[config.mk]
export PLATFORM = ihp-sg13g2
export DESIGN_NAME = prof_slot_sched
export DESIGN_NICKNAME = d
export VERILOG_FILES = /design/src/rtl/prof_pkg.sv /design/src/rtl/prof_rr_arb.sv /design/src/rtl/prof_slot_sched.sv
export SDC_FILE = /design/constraint.sdc
export NUM_CORES = 1
export LEC_CHECK = 0
export ABC_AREA = 0
export BUFFER_PORTS_ARGS = -buffer_cell sg13g2_buf_2
export CELL_PAD_IN_SITES_DETAIL_PLACEMENT = 2
export CELL_PAD_IN_SITES_GLOBAL_PLACEMENT = 2
export CORE_ASPECT_RATIO = 0.8
export CORE_MARGIN = 35
export CORE_UTILIZATION = 37
export CTS_CLUSTER_DIAMETER = 60
export DETAILED_ROUTE_END_ITERATION = 16
export PLACE_DENSITY = 0.76
export SLEW_MARGIN = 25
export SYNTH_ARGS = -nofsm -noshare
export SYNTH_HDL_FRONTEND = slang
export SYNTH_HIERARCHICAL = 1
export SYNTH_SLANG_ARGS = --single-unit
[constraint.sdc]
create_clock -name clki -period 2.7 [get_ports clki]
set_input_delay 0.27 -clock clki [delete_from_list [all_inputs] [get_ports clki]]
set_output_delay 0.27 -clock clki [all_outputs]
set_load 0.01 [all_outputs]
[src/rtl/prof_pkg.sv]
// Shared types and constants for the proof-buffer slot scheduler.
package prof_pkg;

  // state    | meaning
  // ST_FREE  | slot available for allocation
  // ST_FILL  | collecting sub-frames
  // ST_READY | all sub-frames stored, waiting for the proof engine
  // ST_RUN   | job handed to the proof engine
  typedef enum logic [1:0] {
    ST_FREE  = 2'd0,
    ST_FILL  = 2'd1,
    ST_READY = 2'd2,
    ST_RUN   = 2'd3
  } slot_st_e;

  localparam logic [1:0] ERR_CHKSUM   = 2'd0;
  localparam logic [1:0] ERR_BADSUB   = 2'd1;
  localparam logic [1:0] ERR_BADSTATE = 2'd2;
  localparam logic [1:0] ERR_TIMEOUT  = 2'd3;

  localparam logic [9:0] LEN_T1  = 10'd636;
  localparam logic [9:0] LEN_T0  = 10'd364;
  localparam logic [4:0] MASK_T1 = 5'h1f;
  localparam logic [4:0] MASK_T0 = 5'h07;

  function automatic logic [4:0] full_mask(input logic ty);
    return ty ? MASK_T1 : MASK_T0;
  endfunction

  function automatic logic [9:0] job_len(input logic ty);
    return ty ? LEN_T1 : LEN_T0;
  endfunction

endpackage

[src/rtl/prof_rr_arb.sv]
// Round-robin pick among N request bits, starting the search at ptr_i.
module prof_rr_arb #(
  parameter int N = 8
) (
  input  logic [N-1:0] req_i,
  input  logic [2:0]   ptr_i,
  output logic [N-1:0] gnt_oh_o,
  output logic [2:0]   gnt_idx_o,
  output logic         any_o
);

  always_comb begin
    logic found;
    found     = 1'b0;
    gnt_oh_o  = '0;
    gnt_idx_o = '0;
    for (int k = 0; k < N; k++) begin
      for (int i = 0; i < N; i++) begin
        if (!found && req_i[i] && (i == ((int'(ptr_i) + k) % N))) begin
          found       = 1'b1;
          gnt_oh_o[i] = 1'b1;
          gnt_idx_o   = 3'(i);
        end
      end
    end
  end

  assign any_o = |req_i;

endmodule

[src/rtl/prof_slot_sched.sv]
// Proof-buffer slot scheduler: allocates slots, tracks sub-frame fill, issues one job at a time.
// Optional fill watchdog enabled by defining PROF_SCHED_TMO_EN.
module prof_slot_sched
  import prof_pkg::*;
#(
  parameter int NSLOT   = 8,
  parameter int TMO_CYC = 65535
) (
  input  logic       clki,
  input  logic       rstni,
  input  logic       alloc_req_i,
  input  logic [7:0] alloc_task_i,
  input  logic       alloc_type_i,
  output logic       alloc_gnt_o,
  output logic [2:0] alloc_slot_o,
  input  logic       sub_done_i,
  input  logic [2:0] sub_slot_i,
  input  logic [2:0] sub_id_i,
  input  logic       sub_ok_i,
  output logic       job_valid_o,
  input  logic       job_ready_i,
  output logic [2:0] job_slot_o,
  output logic [7:0] job_task_o,
  output logic       job_type_o,
  output logic [9:0] job_len_o,
  input  logic       res_valid_i,
  input  logic [2:0] res_slot_i,
  output logic [3:0] free_cnt_o,
  output logic       err_valid_o,
  output logic [1:0] err_code_o,
  output logic [2:0] err_slot_o
);

  slot_st_e         st_q   [NSLOT];
  slot_st_e         st_d   [NSLOT];
  logic [7:0]       task_q [NSLOT];
  logic [7:0]       task_d [NSLOT];
  logic [4:0]       mask_q [NSLOT];
  logic [4:0]       mask_d [NSLOT];
  logic [NSLOT-1:0] type_q, type_d;
  logic [2:0]       rr_ptr_q, rr_ptr_d;
  logic             job_valid_q, job_valid_d;
  logic [2:0]       job_slot_q, job_slot_d;
  logic [7:0]       job_task_q, job_task_d;
  logic             job_type_q, job_type_d;
  logic [9:0]       job_len_q, job_len_d;
  logic             err_valid_q, err_valid_d;
  logic [1:0]       err_code_q, err_code_d;
  logic [2:0]       err_slot_q, err_slot_d;
  logic [3:0]       free_cnt_q, free_cnt_d;

  logic [NSLOT-1:0] free_vec, ready_vec, pick_oh;
  logic             run_any, pick_any;
  logic [2:0]       pick_idx, alloc_slot;

`ifdef PROF_SCHED_TMO_EN
  logic [15:0] tmo_q [NSLOT];
  logic [15:0] tmo_d [NSLOT];
`else
  logic [15:0] unused_tmo;
  assign unused_tmo = 16'(TMO_CYC);
`endif

  always_comb begin
    free_vec  = '0;
    ready_vec = '0;
    run_any   = 1'b0;
    for (int i = 0; i < NSLOT; i++) begin
      free_vec[i]  = (st_q[i] == ST_FREE);
      ready_vec[i] = (st_q[i] == ST_READY);
      if (st_q[i] == ST_RUN) run_any = 1'b1;
    end
  end

  always_comb begin
    alloc_slot = '0;
    for (int i = NSLOT - 1; i >= 0; i--) begin
      if (free_vec[i]) alloc_slot = 3'(i);
    end
  end

  assign alloc_gnt_o  = alloc_req_i & (|free_vec);
  assign alloc_slot_o = alloc_slot;

  prof_rr_arb #(.N(NSLOT)) u_arb (
    .req_i     (ready_vec),
    .ptr_i     (rr_ptr_q),
    .gnt_oh_o  (pick_oh),
    .gnt_idx_o (pick_idx),
    .any_o     (pick_any)
  );

  always_comb begin
    logic       sub_hit, res_hit, sub_err, res_err, tmo_err;
    logic [1:0] sub_code;
    logic [2:0] tmo_slot;
    logic [4:0] m;
    sub_hit  = 1'b0;
    res_hit  = 1'b0;
    sub_err  = 1'b0;
    res_err  = 1'b0;
    tmo_err  = 1'b0;
    sub_code = ERR_BADSTATE;
    tmo_slot = '0;
    m        = '0;
    type_d      = type_q;
    rr_ptr_d    = rr_ptr_q;
    job_valid_d = job_valid_q;
    job_slot_d  = job_slot_q;
    job_task_d  = job_task_q;
    job_type_d  = job_type_q;
    job_len_d   = job_len_q;
    err_valid_d = 1'b0;
    err_code_d  = '0;
    err_slot_d  = '0;
    free_cnt_d  = '0;

    for (int i = 0; i < NSLOT; i++) begin
      st_d[i]   = st_q[i];
      task_d[i] = task_q[i];
      mask_d[i] = mask_q[i];
`ifdef PROF_SCHED_TMO_EN
      tmo_d[i]  = tmo_q[i];
`endif
      if (alloc_gnt_o && alloc_slot == 3'(i)) begin
        st_d[i]   = ST_FILL;
        mask_d[i] = '0;
        task_d[i] = alloc_task_i;
        type_d[i] = alloc_type_i;
      end
      if (sub_done_i && sub_slot_i == 3'(i) && st_q[i] == ST_FILL) begin
        sub_hit = 1'b1;
        if (!sub_ok_i) begin
          st_d[i]  = ST_FREE;
          sub_err  = 1'b1;
          sub_code = ERR_CHKSUM;
        end else if (sub_id_i >= (type_q[i] ? 3'd5 : 3'd3)) begin
          st_d[i]  = ST_FREE;
          sub_err  = 1'b1;
          sub_code = ERR_BADSUB;
        end else begin
          m         = mask_q[i] | (5'd1 << sub_id_i);
          mask_d[i] = m;
          if (m == full_mask(type_q[i])) st_d[i] = ST_READY;
        end
      end
      if (res_valid_i && res_slot_i == 3'(i) && st_q[i] == ST_RUN) begin
        st_d[i] = ST_FREE;
        res_hit = 1'b1;
      end
      if (job_valid_q && job_ready_i && job_slot_q == 3'(i)) st_d[i] = ST_RUN;
`ifdef PROF_SCHED_TMO_EN
      // A sub-frame arriving this cycle restarts the watchdog and wins over expiry.
      if (alloc_gnt_o && alloc_slot == 3'(i)) begin
        tmo_d[i] = '0;
      end else if (st_q[i] == ST_FILL) begin
        if (sub_done_i && sub_slot_i == 3'(i)) begin
          tmo_d[i] = '0;
        end else if (tmo_q[i] == 16'(TMO_CYC)) begin
          st_d[i] = ST_FREE;
          if (!tmo_err) begin
            tmo_err  = 1'b1;
            tmo_slot = 3'(i);
          end
        end else begin
          tmo_d[i] = tmo_q[i] + 16'd1;
        end
      end
`endif
    end

    if (sub_done_i && !sub_hit) sub_err = 1'b1;
    res_err = res_valid_i && !res_hit;

    if (sub_err) begin
      err_valid_d = 1'b1;
      err_code_d  = sub_code;
      err_slot_d  = sub_slot_i;
    end else if (res_err) begin
      err_valid_d = 1'b1;
      err_code_d  = ERR_BADSTATE;
      err_slot_d  = res_slot_i;
    end else if (tmo_err) begin
      err_valid_d = 1'b1;
      err_code_d  = ERR_TIMEOUT;
      err_slot_d  = tmo_slot;
    end

    if (job_valid_q && job_ready_i) begin
      job_valid_d = 1'b0;
      rr_ptr_d    = 3'((int'(job_slot_q) + 1) % NSLOT);
    end else if (!job_valid_q && !run_any && pick_any) begin
      job_valid_d = 1'b1;
      job_slot_d  = pick_idx;
      for (int i = 0; i < NSLOT; i++) begin
        if (pick_oh[i]) begin
          job_task_d = task_q[i];
          job_type_d = type_q[i];
          job_len_d  = job_len(type_q[i]);
        end
      end
    end

    for (int i = 0; i < NSLOT; i++) begin
      if (st_d[i] == ST_FREE) free_cnt_d = free_cnt_d + 4'd1;
    end
  end

  always_ff @(posedge clki or negedge rstni) begin
    if (!rstni) begin
      for (int i = 0; i < NSLOT; i++) begin
        st_q[i]   <= ST_FREE;
        task_q[i] <= '0;
        mask_q[i] <= '0;
`ifdef PROF_SCHED_TMO_EN
        tmo_q[i]  <= '0;
`endif
      end
      type_q      <= '0;
      rr_ptr_q    <= '0;
      job_valid_q <= 1'b0;
      job_slot_q  <= '0;
      job_task_q  <= '0;
      job_type_q  <= 1'b0;
      job_len_q   <= '0;
      err_valid_q <= 1'b0;
      err_code_q  <= '0;
      err_slot_q  <= '0;
      free_cnt_q  <= 4'(NSLOT);
    end else begin
      for (int i = 0; i < NSLOT; i++) begin
        st_q[i]   <= st_d[i];
        task_q[i] <= task_d[i];
        mask_q[i] <= mask_d[i];
`ifdef PROF_SCHED_TMO_EN
        tmo_q[i]  <= tmo_d[i];
`endif
      end
      type_q      <= type_d;
      rr_ptr_q    <= rr_ptr_d;
      job_valid_q <= job_valid_d;
      job_slot_q  <= job_slot_d;
      job_task_q  <= job_task_d;
      job_type_q  <= job_type_d;
      job_len_q   <= job_len_d;
      err_valid_q <= err_valid_d;
      err_code_q  <= err_code_d;
      err_slot_q  <= err_slot_d;
      free_cnt_q  <= free_cnt_d;
    end
  end

  assign job_valid_o = job_valid_q;
  assign job_slot_o  = job_slot_q;
  assign job_task_o  = job_task_q;
  assign job_type_o  = job_type_q;
  assign job_len_o   = job_len_q;
  assign err_valid_o = err_valid_q;
  assign err_code_o  = err_code_q;
  assign err_slot_o  = err_slot_q;
  assign free_cnt_o  = free_cnt_q;

endmodule

==> flow_summary.ini, run 1 <==
[drt]
routed_wl_um = 57400
viasPerCell = 6.92
post-route-drc-count = 0
drtAntennaViolNets = 0
routedWlPerCell_um = 38.8
vias = 10200
dr.pass1.iters = 5
drt_iter0_drc = 471

[die]
floorplan.initialDensity_pct = 38.1
die-area_sq_um = 87700
ios = 62
die_y_um = 272
core_sq_um = 49500
rows = 52
die_w_um = 322
tap_cells = 0

[synthesis]
synth_area_sq_um = 18900
ys_warn_count = 4
yosys-top-cells-count = 156 x dfrbpq_1, 119 x a21oi_1, 109 x nor2_1, 106 x nand2_1, 98 x o21ai_1
synthFlopType = dfrbpq_1
ys_ff_latch = 156
avgSynthCellArea_sq_um = 15.3
yosysTopAreaCellShare_pct = 40.5
yosysMostFrequentCell = dfrbpq_1
ys_top_cells_by_area = dfrbpq_1 41%, mux2_1 8.6%, a21oi_1 5.7%
seq_area_frac_synth_pct = 40.5
synth.distinct_cells = 42
synth_top_cell_by_area = dfrbpq_1
syn_inst = 1235

[finish]
drive_above_1_share_pct = 15.9
stdcell_count = 1479
antennaDiodeCount = 0
final_nets = 1502
area_growth_pct = 15.9

[power]
p_clk_share_pct = 26.3
p_switching_uw = 2750
power.share.switching_pct = 27.7
comb_power_share_pct = 28.0
peakVddDrop_mv = 3.98
p_int_uw = 7190
p_leak_uw = 1.83
power_frac_seq_pct = 45.6
powerDensity_nw_per_um2 = 455

[timing]
drv_slew = 0
drv_fanout = 1
slew_headroom_pct = 76.4
finalCritPeriodShare_pct = 106
setup_viol = 10
rsz0062_at_grt = true
period_needed_ns = 2.86
setup_ws_ns = -0.163
clock.fmax_mhz = 349
clock_skew_ns = 0.00846
tightest_slew_ns = 0.591
finalHoldViolCount = 0
timing.hold.ws_ns = 0.0716

[place]
place_hpwl_um = 42000
dp_cells = 1369
globalplace.congestion = 0.517
port_buffers = 58

[worst_setup_path]
cp_slowest_cell = a221oi_1
critical_path_class = reg -> reg
required_ns = 2.96
worstSetupEndpointType = register
crit_top_cell = a21oi_2
worstPathMaxFanout = 8
arrival_ns = 3.12
slowest_delay_ns = 0.29
cp_top_family = compound AO/OA/AOI/OAI gates
cp-start-kind = register
cp_cell_sequence = nor2b_2, buf_1, a221oi_1, a21o_1, nand4_1, a221oi_1, a221oi_1, a21oi_2, buf_8, nand2_2, a21oi_2, a21oi_2, nor2_2, a21oi_2, o21ai_1, mux2_1, o21ai_1, o21ai_1, nor2_2, a21o_1
path_buf_inv = 2

[grt]
grt_pass1_vias = 10800
track_usage_pct = 7.95
grt_pass1_wl_um = 80600
antenna_found_initial = 0
grt_max_degree = 17
grt-ovfl-total = 0

[clock_network]
clk_latency_ns = 0.38
cts_buffers = 49
htree_levels = 5
cts_root_buffer = buf_8
cts_tree = done
cts.reportedPaths.clkPinSlew_ns = 0.03
cts_max_path_buffers = 3
cts_sinks = 156

[run_status]
status = finished with violations
violations = fanout limit, setup timing

[job]
cap_violations = 0

[min_path]
min_path_type = in -> reg
[final timing paths]
check / start / slack [ns] / to / cells past startpoint
worst max-delay path: st_q[13]$_DFF_PN0_ / -0.16 / job_len_o[8]$_DFFE_PN0P_ / 20
worst min-delay path: sub_slot_i[1] / 0.07 / err_slot_o[1]$_DFF_PN0_ / 3
worst max register to register: st_q[13]$_DFF_PN0_ / -0.16 / job_len_o[8]$_DFFE_PN0P_ / 20
worst min register to register: mask_q[27]$_DFF_PN0_ / 0.30 / mask_q[27]$_DFF_PN0_ / 2
max in group asynchronous: rstni / 1.66 / mask_q[24]$_DFF_PN0_ / 4
min in group asynchronous: rstni / 0.18 / task_q[24]$_DFFE_PN0P_ / 1
[layout make-up]
| type | instances | area (sq um) |
|---|---|---|
| clock buffers | 49 | 1500 |
| clock inverters | 4 | 21.8 |
| fillers | 3284 | 27700 |
| inverters | 49 | 274 |
| multi-input cells | 914 | 9770 |
| flip-flops and latches | 156 | 7650 |
| tie cells | 3 | 21.8 |
| repair buffers | 304 | 2610 |
[flip-flops by register name (all words and copies together), names as in the netlist]
name         flops
task_q          64
mask_q          40
st_q            16
job_task_o       8
type_q           8
free_cnt_o       4
err_slot_o       3
job_len_o        3
job_slot_o       3
rr_ptr_q         3
err_code_o       2
err_valid_o      1
job_valid_o      1
[layout by cell type, fill, tap and decap left out, drive strengths merged]
master / Yosys / layout
buf: 115 / 353
dfrbpq: 156 / 156
a21oi: 123 / 123
nor2: 113 / 113
nand2: 107 / 107
o21ai: 98 / 98
mux2: 94 / 94
inv: 49 / 53
nor2b: 43 / 43
a22oi: 35 / 35
nand3: 34 / 34
nand2b: 33 / 33
and2: 29 / 29
a21o: 28 / 28
nor3: 28 / 28
nand4: 23 / 23
a221oi: 23 / 23
and4: 19 / 19
nor4: 19 / 19
or4: 18 / 18
or2: 12 / 12
and3: 11 / 11
nand3b: 8 / 8
xnor2: 7 / 7
or3: 6 / 6
xor2: 3 / 3
tielo: 1 / 3
[worst reg2reg max path, stage by stage, from the launching register on]
cell and delay, ns:
dfrbpq_2 0.19, nor2b_2 0.14, buf_1 0.11, a221oi_1 0.28, a21o_1 0.21, nand4_1 0.16, a221oi_1 0.29, a221oi_1 0.18
a21oi_2 0.11, buf_8 0.10, nand2_2 0.06, a21oi_2 0.09, a21oi_2 0.04, nor2_2 0.08, a21oi_2 0.04, o21ai_1 0.14
mux2_1 0.13, o21ai_1 0.07, o21ai_1 0.14, nor2_2 0.09, a21o_1 0.11
[power by group through the flow]
stage                     Combinational (uW)  Sequential (uW)  Clock, uW
after floorplan                         1840             4400          0
after global placement                  2460             4520          0
after detailed placement                2520             4540          0
after CTS                               2560             4530       2610
after global routing                    3040             4600       2720
final                                   2790             4540       2610
[cell families (layout without fill, tap and decap cells)]
| kind of cell | Yosys count | after routing | synth area share, % |
|---|---|---|---|
| AND/OR/NAND/NOR | 503 | 503 | 24.5 |
| flip-flops | 156 | 156 | 40.5 |
| buffers and inverters | 164 | 406 | 8.63 |
| other | 1 | 3 | 0.0385 |
| XOR/XNOR | 10 | 10 | 0.770 |
| multiplexers | 94 | 94 | 9.10 |
| AO/OA/AOI/OAI | 307 | 307 | 16.4 |
[stage by stage]
stage / power [uW] / area [sq um] / TNS (ns) / utilization (%) / setup slack, ns
floorplan: 6230 / 18900 / 0 / - / 0.103
global placement: 6970 / 19500 / -0.108 / 39.4 / -0.0402
detailed placement: 7060 / 19500 / -0.932 / 39.4 / -0.145
CTS: 9700 / 21100 / 0 / 42.6 / 0.0100
global route: 10400 / 21800 / -2.70 / 44.1 / -0.356
finish: 9940 / 21800 / -1.02 / 44.1 / -0.163
[routing by layer]
metal | part of all wire (%) | wire length [um] | GRT usage (%) | up-vias
Metal1 | - | - | - | 4955
Metal2 | 49 | 28300 | 17.7 | 5041
Metal3 | 48 | 27500 | 14.4 | 241
Metal4 | 2.6 | 1490 | 0.0145 | 2
Metal5 | 0.063 | 36 | 0 | -
[repair_timing]
item,4_1_cts,5_1_grt
setup buffers,5,53
endpoints found under the setup margin,10,12
hold buffers,0,0
gates resized for setup,14,73
pin swaps,3,43
(Power assumes the default switching activity.)
==> run 2, diff against run 1 <==
--- a/config.mk
+++ b/config.mk
@@ -15,6 +15,7 @@
 export CTS_CLUSTER_DIAMETER = 60
 export DETAILED_ROUTE_END_ITERATION = 16
 export PLACE_DENSITY = 0.76
+export SETUP_SLACK_MARGIN = 0.1
 export SLEW_MARGIN = 25
 export SYNTH_ARGS = -nofsm -noshare
 export SYNTH_HDL_FRONTEND = slang
==> flow_summary.ini, run 2 (synthesized netlist as in run 1, its figures left out) <==
[grt]
track_usage_pct = 8.01
grt-ovfl-total = 0
grt_max_degree = 17
grt_pass1_vias = 10900
antenna_found_initial = 0
grt_pass1_wl_um = 81200

[finish]
top_regs = task_q (64), mask_q (40), st_q (16)
largest-register = task_q
final_nets = 1499
layout_commonest_cell = buf_1
final_cell_mix = 189 x buf_1, 152 x dfrbpq_1, 99 x nand2_1
area_growth_pct = 16.2
drive_above_1_share_pct = 17.3
largest_reg_flops = 64
antennaDiodeCount = 0
stdcell_count = 1476

[place]
globalplace.congestion = 0.517
port_buffers = 58
place_hpwl_um = 42000
dp_slack_ns = -0.145
dp_cells = 1369

[timing]
period_needed_ns = 2.80
fin_setup_tns_ns = -0.577
rsz0062_at_grt = true
timing.hold.ws_ns = 0.0750
tightest_slew_ns = 0.608
finalCritPeriodShare_pct = 104
clock_skew_ns = 0.00943
drv_slew = 0
slew_headroom_pct = 75.8
setup_viol = 10
drv_fanout = 1
clock.fmax_mhz = 357
finalHoldViolCount = 0
setup_ws_ns = -0.100

[power]
total_power_uw = 9920
powerDensity_nw_per_um2 = 453
peakVddDrop_mv = 5.11
p_leak_uw = 1.82

[drt]
viasPerCell = 6.90
dr.pass1.iters = 5
drt_iter0_drc = 562
routed_wl_um = 57100
vias = 10200
routedWlPerCell_um = 38.7
drtAntennaViolNets = 0
post-route-drc-count = 0

[worst_setup_path]
arrival_ns = 3.05
cp-start-kind = register
worstPathMaxFanout = 5
required_ns = 2.95
critical_path_class = reg -> reg
worstSetupEndpointType = register

[min_path]
min_path_type = in -> reg

[die]
ios = 62
die_w_um = 322
die-area_sq_um = 87700
floorplan.initialDensity_pct = 38.1
core_sq_um = 49500
die_y_um = 272
rows = 52
tap_cells = 0

[clock_network]
cts_max_path_buffers = 3
cts_buffers = 49
cts_root_buffer = buf_8
cts_tree = done
clk_latency_ns = 0.38
cts_sinks = 156
htree_levels = 5
cts.reportedPaths.clkPinSlew_ns = 0.03
hold_buffers = 0

[job]
cap_violations = 0

[run_status]
violations = fanout limit, setup timing
status = finished with violations
[run 2: path summary, 6_finish.rpt]
path	from	to	slack, ns	depth (start not counted)
setup / recovery	st_q[1]$_DFF_PN0_	job_task_o[2]$_DFFE_PN0P_	-0.10	22
hold / removal	sub_slot_i[1]	err_slot_o[1]$_DFF_PN0_	0.07	3
setup reg to reg	st_q[1]$_DFF_PN0_	job_task_o[2]$_DFFE_PN0P_	-0.10	22
hold reg to reg	mask_q[11]$_DFF_PN0_	mask_q[11]$_DFF_PN0_	0.30	2
max in group asynchronous	rstni	mask_q[24]$_DFF_PN0_	1.69	4
min in group asynchronous	rstni	task_q[24]$_DFFE_PN0P_	0.18	1
[run 2: per-stage QoR]
step / cell area [sq um] / utilization (%)
floorplan: 18900 / -
global placement: 19500 / 39.4
detailed placement: 19500 / 39.4
CTS: 21300 / 43.0
global route: 21900 / 44.2
finish: 21900 / 44.2
[run 2: final cells by class]
cell class              count  area [sq um]
tie cells                   3          21.8
clock inverters             4          21.8
repair buffers            301          2600
multi-input cells         914          9840
clock buffers              49          1500
flip-flops and latches    156          7650
inverters                  49           276
fillers                  3278         27600
[run 2: layer usage]
layer | global-route usage, % | up-vias | part of all wire [%] | wire (um)
Metal1 | - | 4944 | - | -
Metal2 | 17.8 | 4965 | 49 | 28100
Metal3 | 14.5 | 271 | 48 | 27400
Metal4 | 0.0145 | 11 | 2.6 | 1490
Metal5 | 0 | - | 0.17 | 98
[run 2: worst max-delay path, stage by stage, from the launching register on]
cell	delay (ns)
dfrbpq_1	0.17
nor2b_2	0.11
o21ai_1	0.18
a21oi_1	0.14
a221oi_1	0.24
nand4_1	0.19
a221oi_1	0.28
a221oi_1	0.15
a21oi_2	0.12
buf_8	0.10
buf_1	0.09
buf_8	0.08
nand2b_1	0.08
a21oi_2	0.06
a21oi_2	0.07
o21ai_1	0.06
nor2_1	0.08
nor3_2	0.04
a21oi_1	0.08
nor2_1	0.08
a21oi_2	0.07
o21ai_1	0.07
mux2_1	0.12
[run 2: power breakdown]
| part | switching, uW | internal [uW] | total [uW] |
|---|---|---|---|
| sequential | 375 | 4170 | 4540 |
| combinational | 1520 | 1260 | 2770 |
| clock | 844 | 1760 | 2610 |
| total | 2740 | 7180 | 9920 |
[run 2: repair_timing]
action / in CTS / in global routing
pin swaps: 16 / 47
endpoints found under the setup margin: 11 / 14
setup buffers: 19 / 35
gates cloned: 0 / 0
gates resized for setup: 30 / 75
==> run 3, diff against run 2 <==
--- a/config.mk
+++ b/config.mk
@@ -7,13 +7,15 @@
 export LEC_CHECK = 0
 export ABC_AREA = 0
 export BUFFER_PORTS_ARGS = -buffer_cell sg13g2_buf_2
-export CELL_PAD_IN_SITES_DETAIL_PLACEMENT = 2
+export CELL_PAD_IN_SITES_DETAIL_PLACEMENT = 0
 export CELL_PAD_IN_SITES_GLOBAL_PLACEMENT = 2
 export CORE_ASPECT_RATIO = 0.8
 export CORE_MARGIN = 35
 export CORE_UTILIZATION = 37
 export CTS_CLUSTER_DIAMETER = 60
 export DETAILED_ROUTE_END_ITERATION = 16
+export GPL_TIMING_DRIVEN = 1
+export MAX_ROUTING_LAYER = Metal4
 export PLACE_DENSITY = 0.76
 export SETUP_SLACK_MARGIN = 0.1
 export SLEW_MARGIN = 25
==> flow_summary.ini, run 3 (synthesized netlist as in run 1, its figures left out) <==
[power]
peakVddDrop_mv = 4.67
p_int_uw = 7180
p_clk_share_pct = 26.6
p_leak_uw = 1.86
comb_power_share_pct = 27.0
powerDensity_nw_per_um2 = 446
power.share.switching_pct = 25.8
total_power_uw = 9690
power_frac_seq_pct = 46.5
p_switching_uw = 2500

[drt]
viasPerCell = 6.67
drtAntennaViolNets = 0
routedWlPerCell_um = 32.7
dr.pass1.iters = 5
vias = 9731
drt_iter0_drc = 504
routed_wl_um = 47700
post-route-drc-count = 0

[clock_network]
cts_sinks = 156
cts_root_buffer = buf_8
cts_tree = done
cts_max_path_buffers = 3
clk_latency_ns = 0.38
cts.reportedPaths.clkPinSlew_ns = 0.03
hold_buffers = 0
cts_buffers = 49
htree_levels = 5

[worst_setup_path]
worstPathMaxFanout = 7
worstSetupEndpointType = register
path_buf_inv = 5
required_ns = 2.96
rr_worst_depth = 21
cp.depth = 21
slowest_delay_ns = 0.28
cp_slowest_cell = and4_2
arrival_ns = 2.90
cp-start-kind = register
cp_top_family = compound AO/OA/AOI/OAI gates
critical_path_class = reg -> reg
cp_cell_sequence = buf_1, buf_4, inv_2, a221oi_1, and4_2, buf_1, and4_2, a221oi_1, a21oi_2, buf_8, nand2_1, a21oi_2, a21oi_2, nor2_2, a21oi_1, o21ai_1, mux2_1, o21ai_1, o21ai_1, nor2_2, a21o_1

[finish]
final_nets = 1481
largest_reg_flops = 64
top_regs = task_q (64), mask_q (40), st_q (16)
area_growth_pct = 15.2
antennaDiodeCount = 0
fin_util_pct = 43.8
final_cell_mix = 176 x buf_1, 153 x dfrbpq_1, 105 x nand2_1
largest-register = task_q
drive_above_1_share_pct = 15.7
layout_commonest_cell = buf_1

[die]
tap_cells = 0
floorplan.initialDensity_pct = 38.1
die_y_um = 272
die_w_um = 322
core_sq_um = 49500
rows = 52
ios = 62
die-area_sq_um = 87700

[grt]
grt-ovfl-total = 0
track_usage_pct = 9.59
grt_max_degree = 17
grt_pass1_vias = 9964
grt_pass1_wl_um = 70300
antenna_found_initial = 0

[timing]
setup_viol = 0
drv_slew = 0
period_needed_ns = 2.64
clock_skew_ns = 0.00834
drv_fanout = 1
clock.fmax_mhz = 378
rsz0062_at_grt = true
tightest_slew_ns = 0.617
slew_headroom_pct = 75.4
finalHoldViolCount = 0
finalCritPeriodShare_pct = 97.9

[run_status]
violations = fanout limit
status = finished with violations

[place]
port_buffers = 58
globalplace.congestion = 0.642
place_hpwl_um = 37200

[job]
cap_violations = 0

[min_path]
min_path_cells = 3
min_path_type = in -> reg
run 3: changes by cell type in the layout (fill, tap and decap cells not counted), sizes merged:
| cell | delta |
|---|---|
| buf | -18 |
run 3: metrics by stage:
stage               setup TNS (ns)  cells  hold slack (ns)  area [sq um]  worst slack, ns
floorplan                        0   1237            0.263         18900            0.103
global placement            -0.108   1369            0.274         19500          -0.0402
detailed placement          -0.239   1369            0.287         19500          -0.0507
CTS                              0   1427           0.0521         21100            0.104
global route                -0.177   1458           0.0528         21700          -0.0464
finish                           0   1458           0.0801         21700           0.0566
run 3: worst paths after layout:
path	startpoint	to	slack [ns]
worst max-delay path	rr_ptr_q[1]$_DFFE_PN0P_	job_len_o[8]$_DFFE_PN0P_	0.06
worst min-delay path	sub_slot_i[1]	err_slot_o[1]$_DFF_PN0_	0.08
worst max register to register	rr_ptr_q[1]$_DFFE_PN0P_	job_len_o[8]$_DFFE_PN0P_	0.06
worst min register to register	mask_q[27]$_DFF_PN0_	mask_q[27]$_DFF_PN0_	0.29
max in group asynchronous	rstni	mask_q[24]$_DFF_PN0_	1.69
min in group asynchronous	rstni	task_q[24]$_DFFE_PN0P_	0.17
run 3: worst register-to-register path, delay by kind of cell (launching register included):
family,cells,stage delay (ns)
AND/OR/NAND/NOR,5,0.69
flip-flops,1,0.22
buffers and inverters,5,0.51
AO/OA/AOI/OAI,10,0.99
multiplexers,1,0.12
run 3: per-layer routing:
| metal | vias to the layer above | routed length (um) | global-route usage (%) |
|---|---|---|---|
| Metal5 | - | 0 | - |
| Metal4 | 0 | 1430 | 0.0824 |
| Metal3 | 246 | 25000 | 13.5 |
| Metal2 | 4584 | 21300 | 14.2 |
| Metal1 | 4901 | - | - |
run 3: repair_timing:
| action | 4_1_cts | 5_1_grt |
|---|---|---|
| endpoints found under the setup margin | 10 | 13 |
| setup buffers | 5 | 31 |
| pin swaps | 4 | 39 |
| resized for setup | 15 | 67 |
run 3: power by group through the flow:
stage	Combinational [uW]	Clock [uW]	Sequential, uW
floorplan	1840	0	4400
global placement	2460	0	4520
detailed placement	2450	0	4520
CTS	2460	2600	4510
global route	2860	2710	4570
finish	2610	2570	4500
run 3: cell type report:
type | count | area, sq um
clock inverters | 4 | 21.8
inverters | 49 | 272
fillers | 3039 | 27800
multi-input cells | 914 | 9770
tie cells | 3 | 21.8
flip-flops and latches | 156 | 7650
repair buffers | 283 | 2480
clock buffers | 49 | 1500
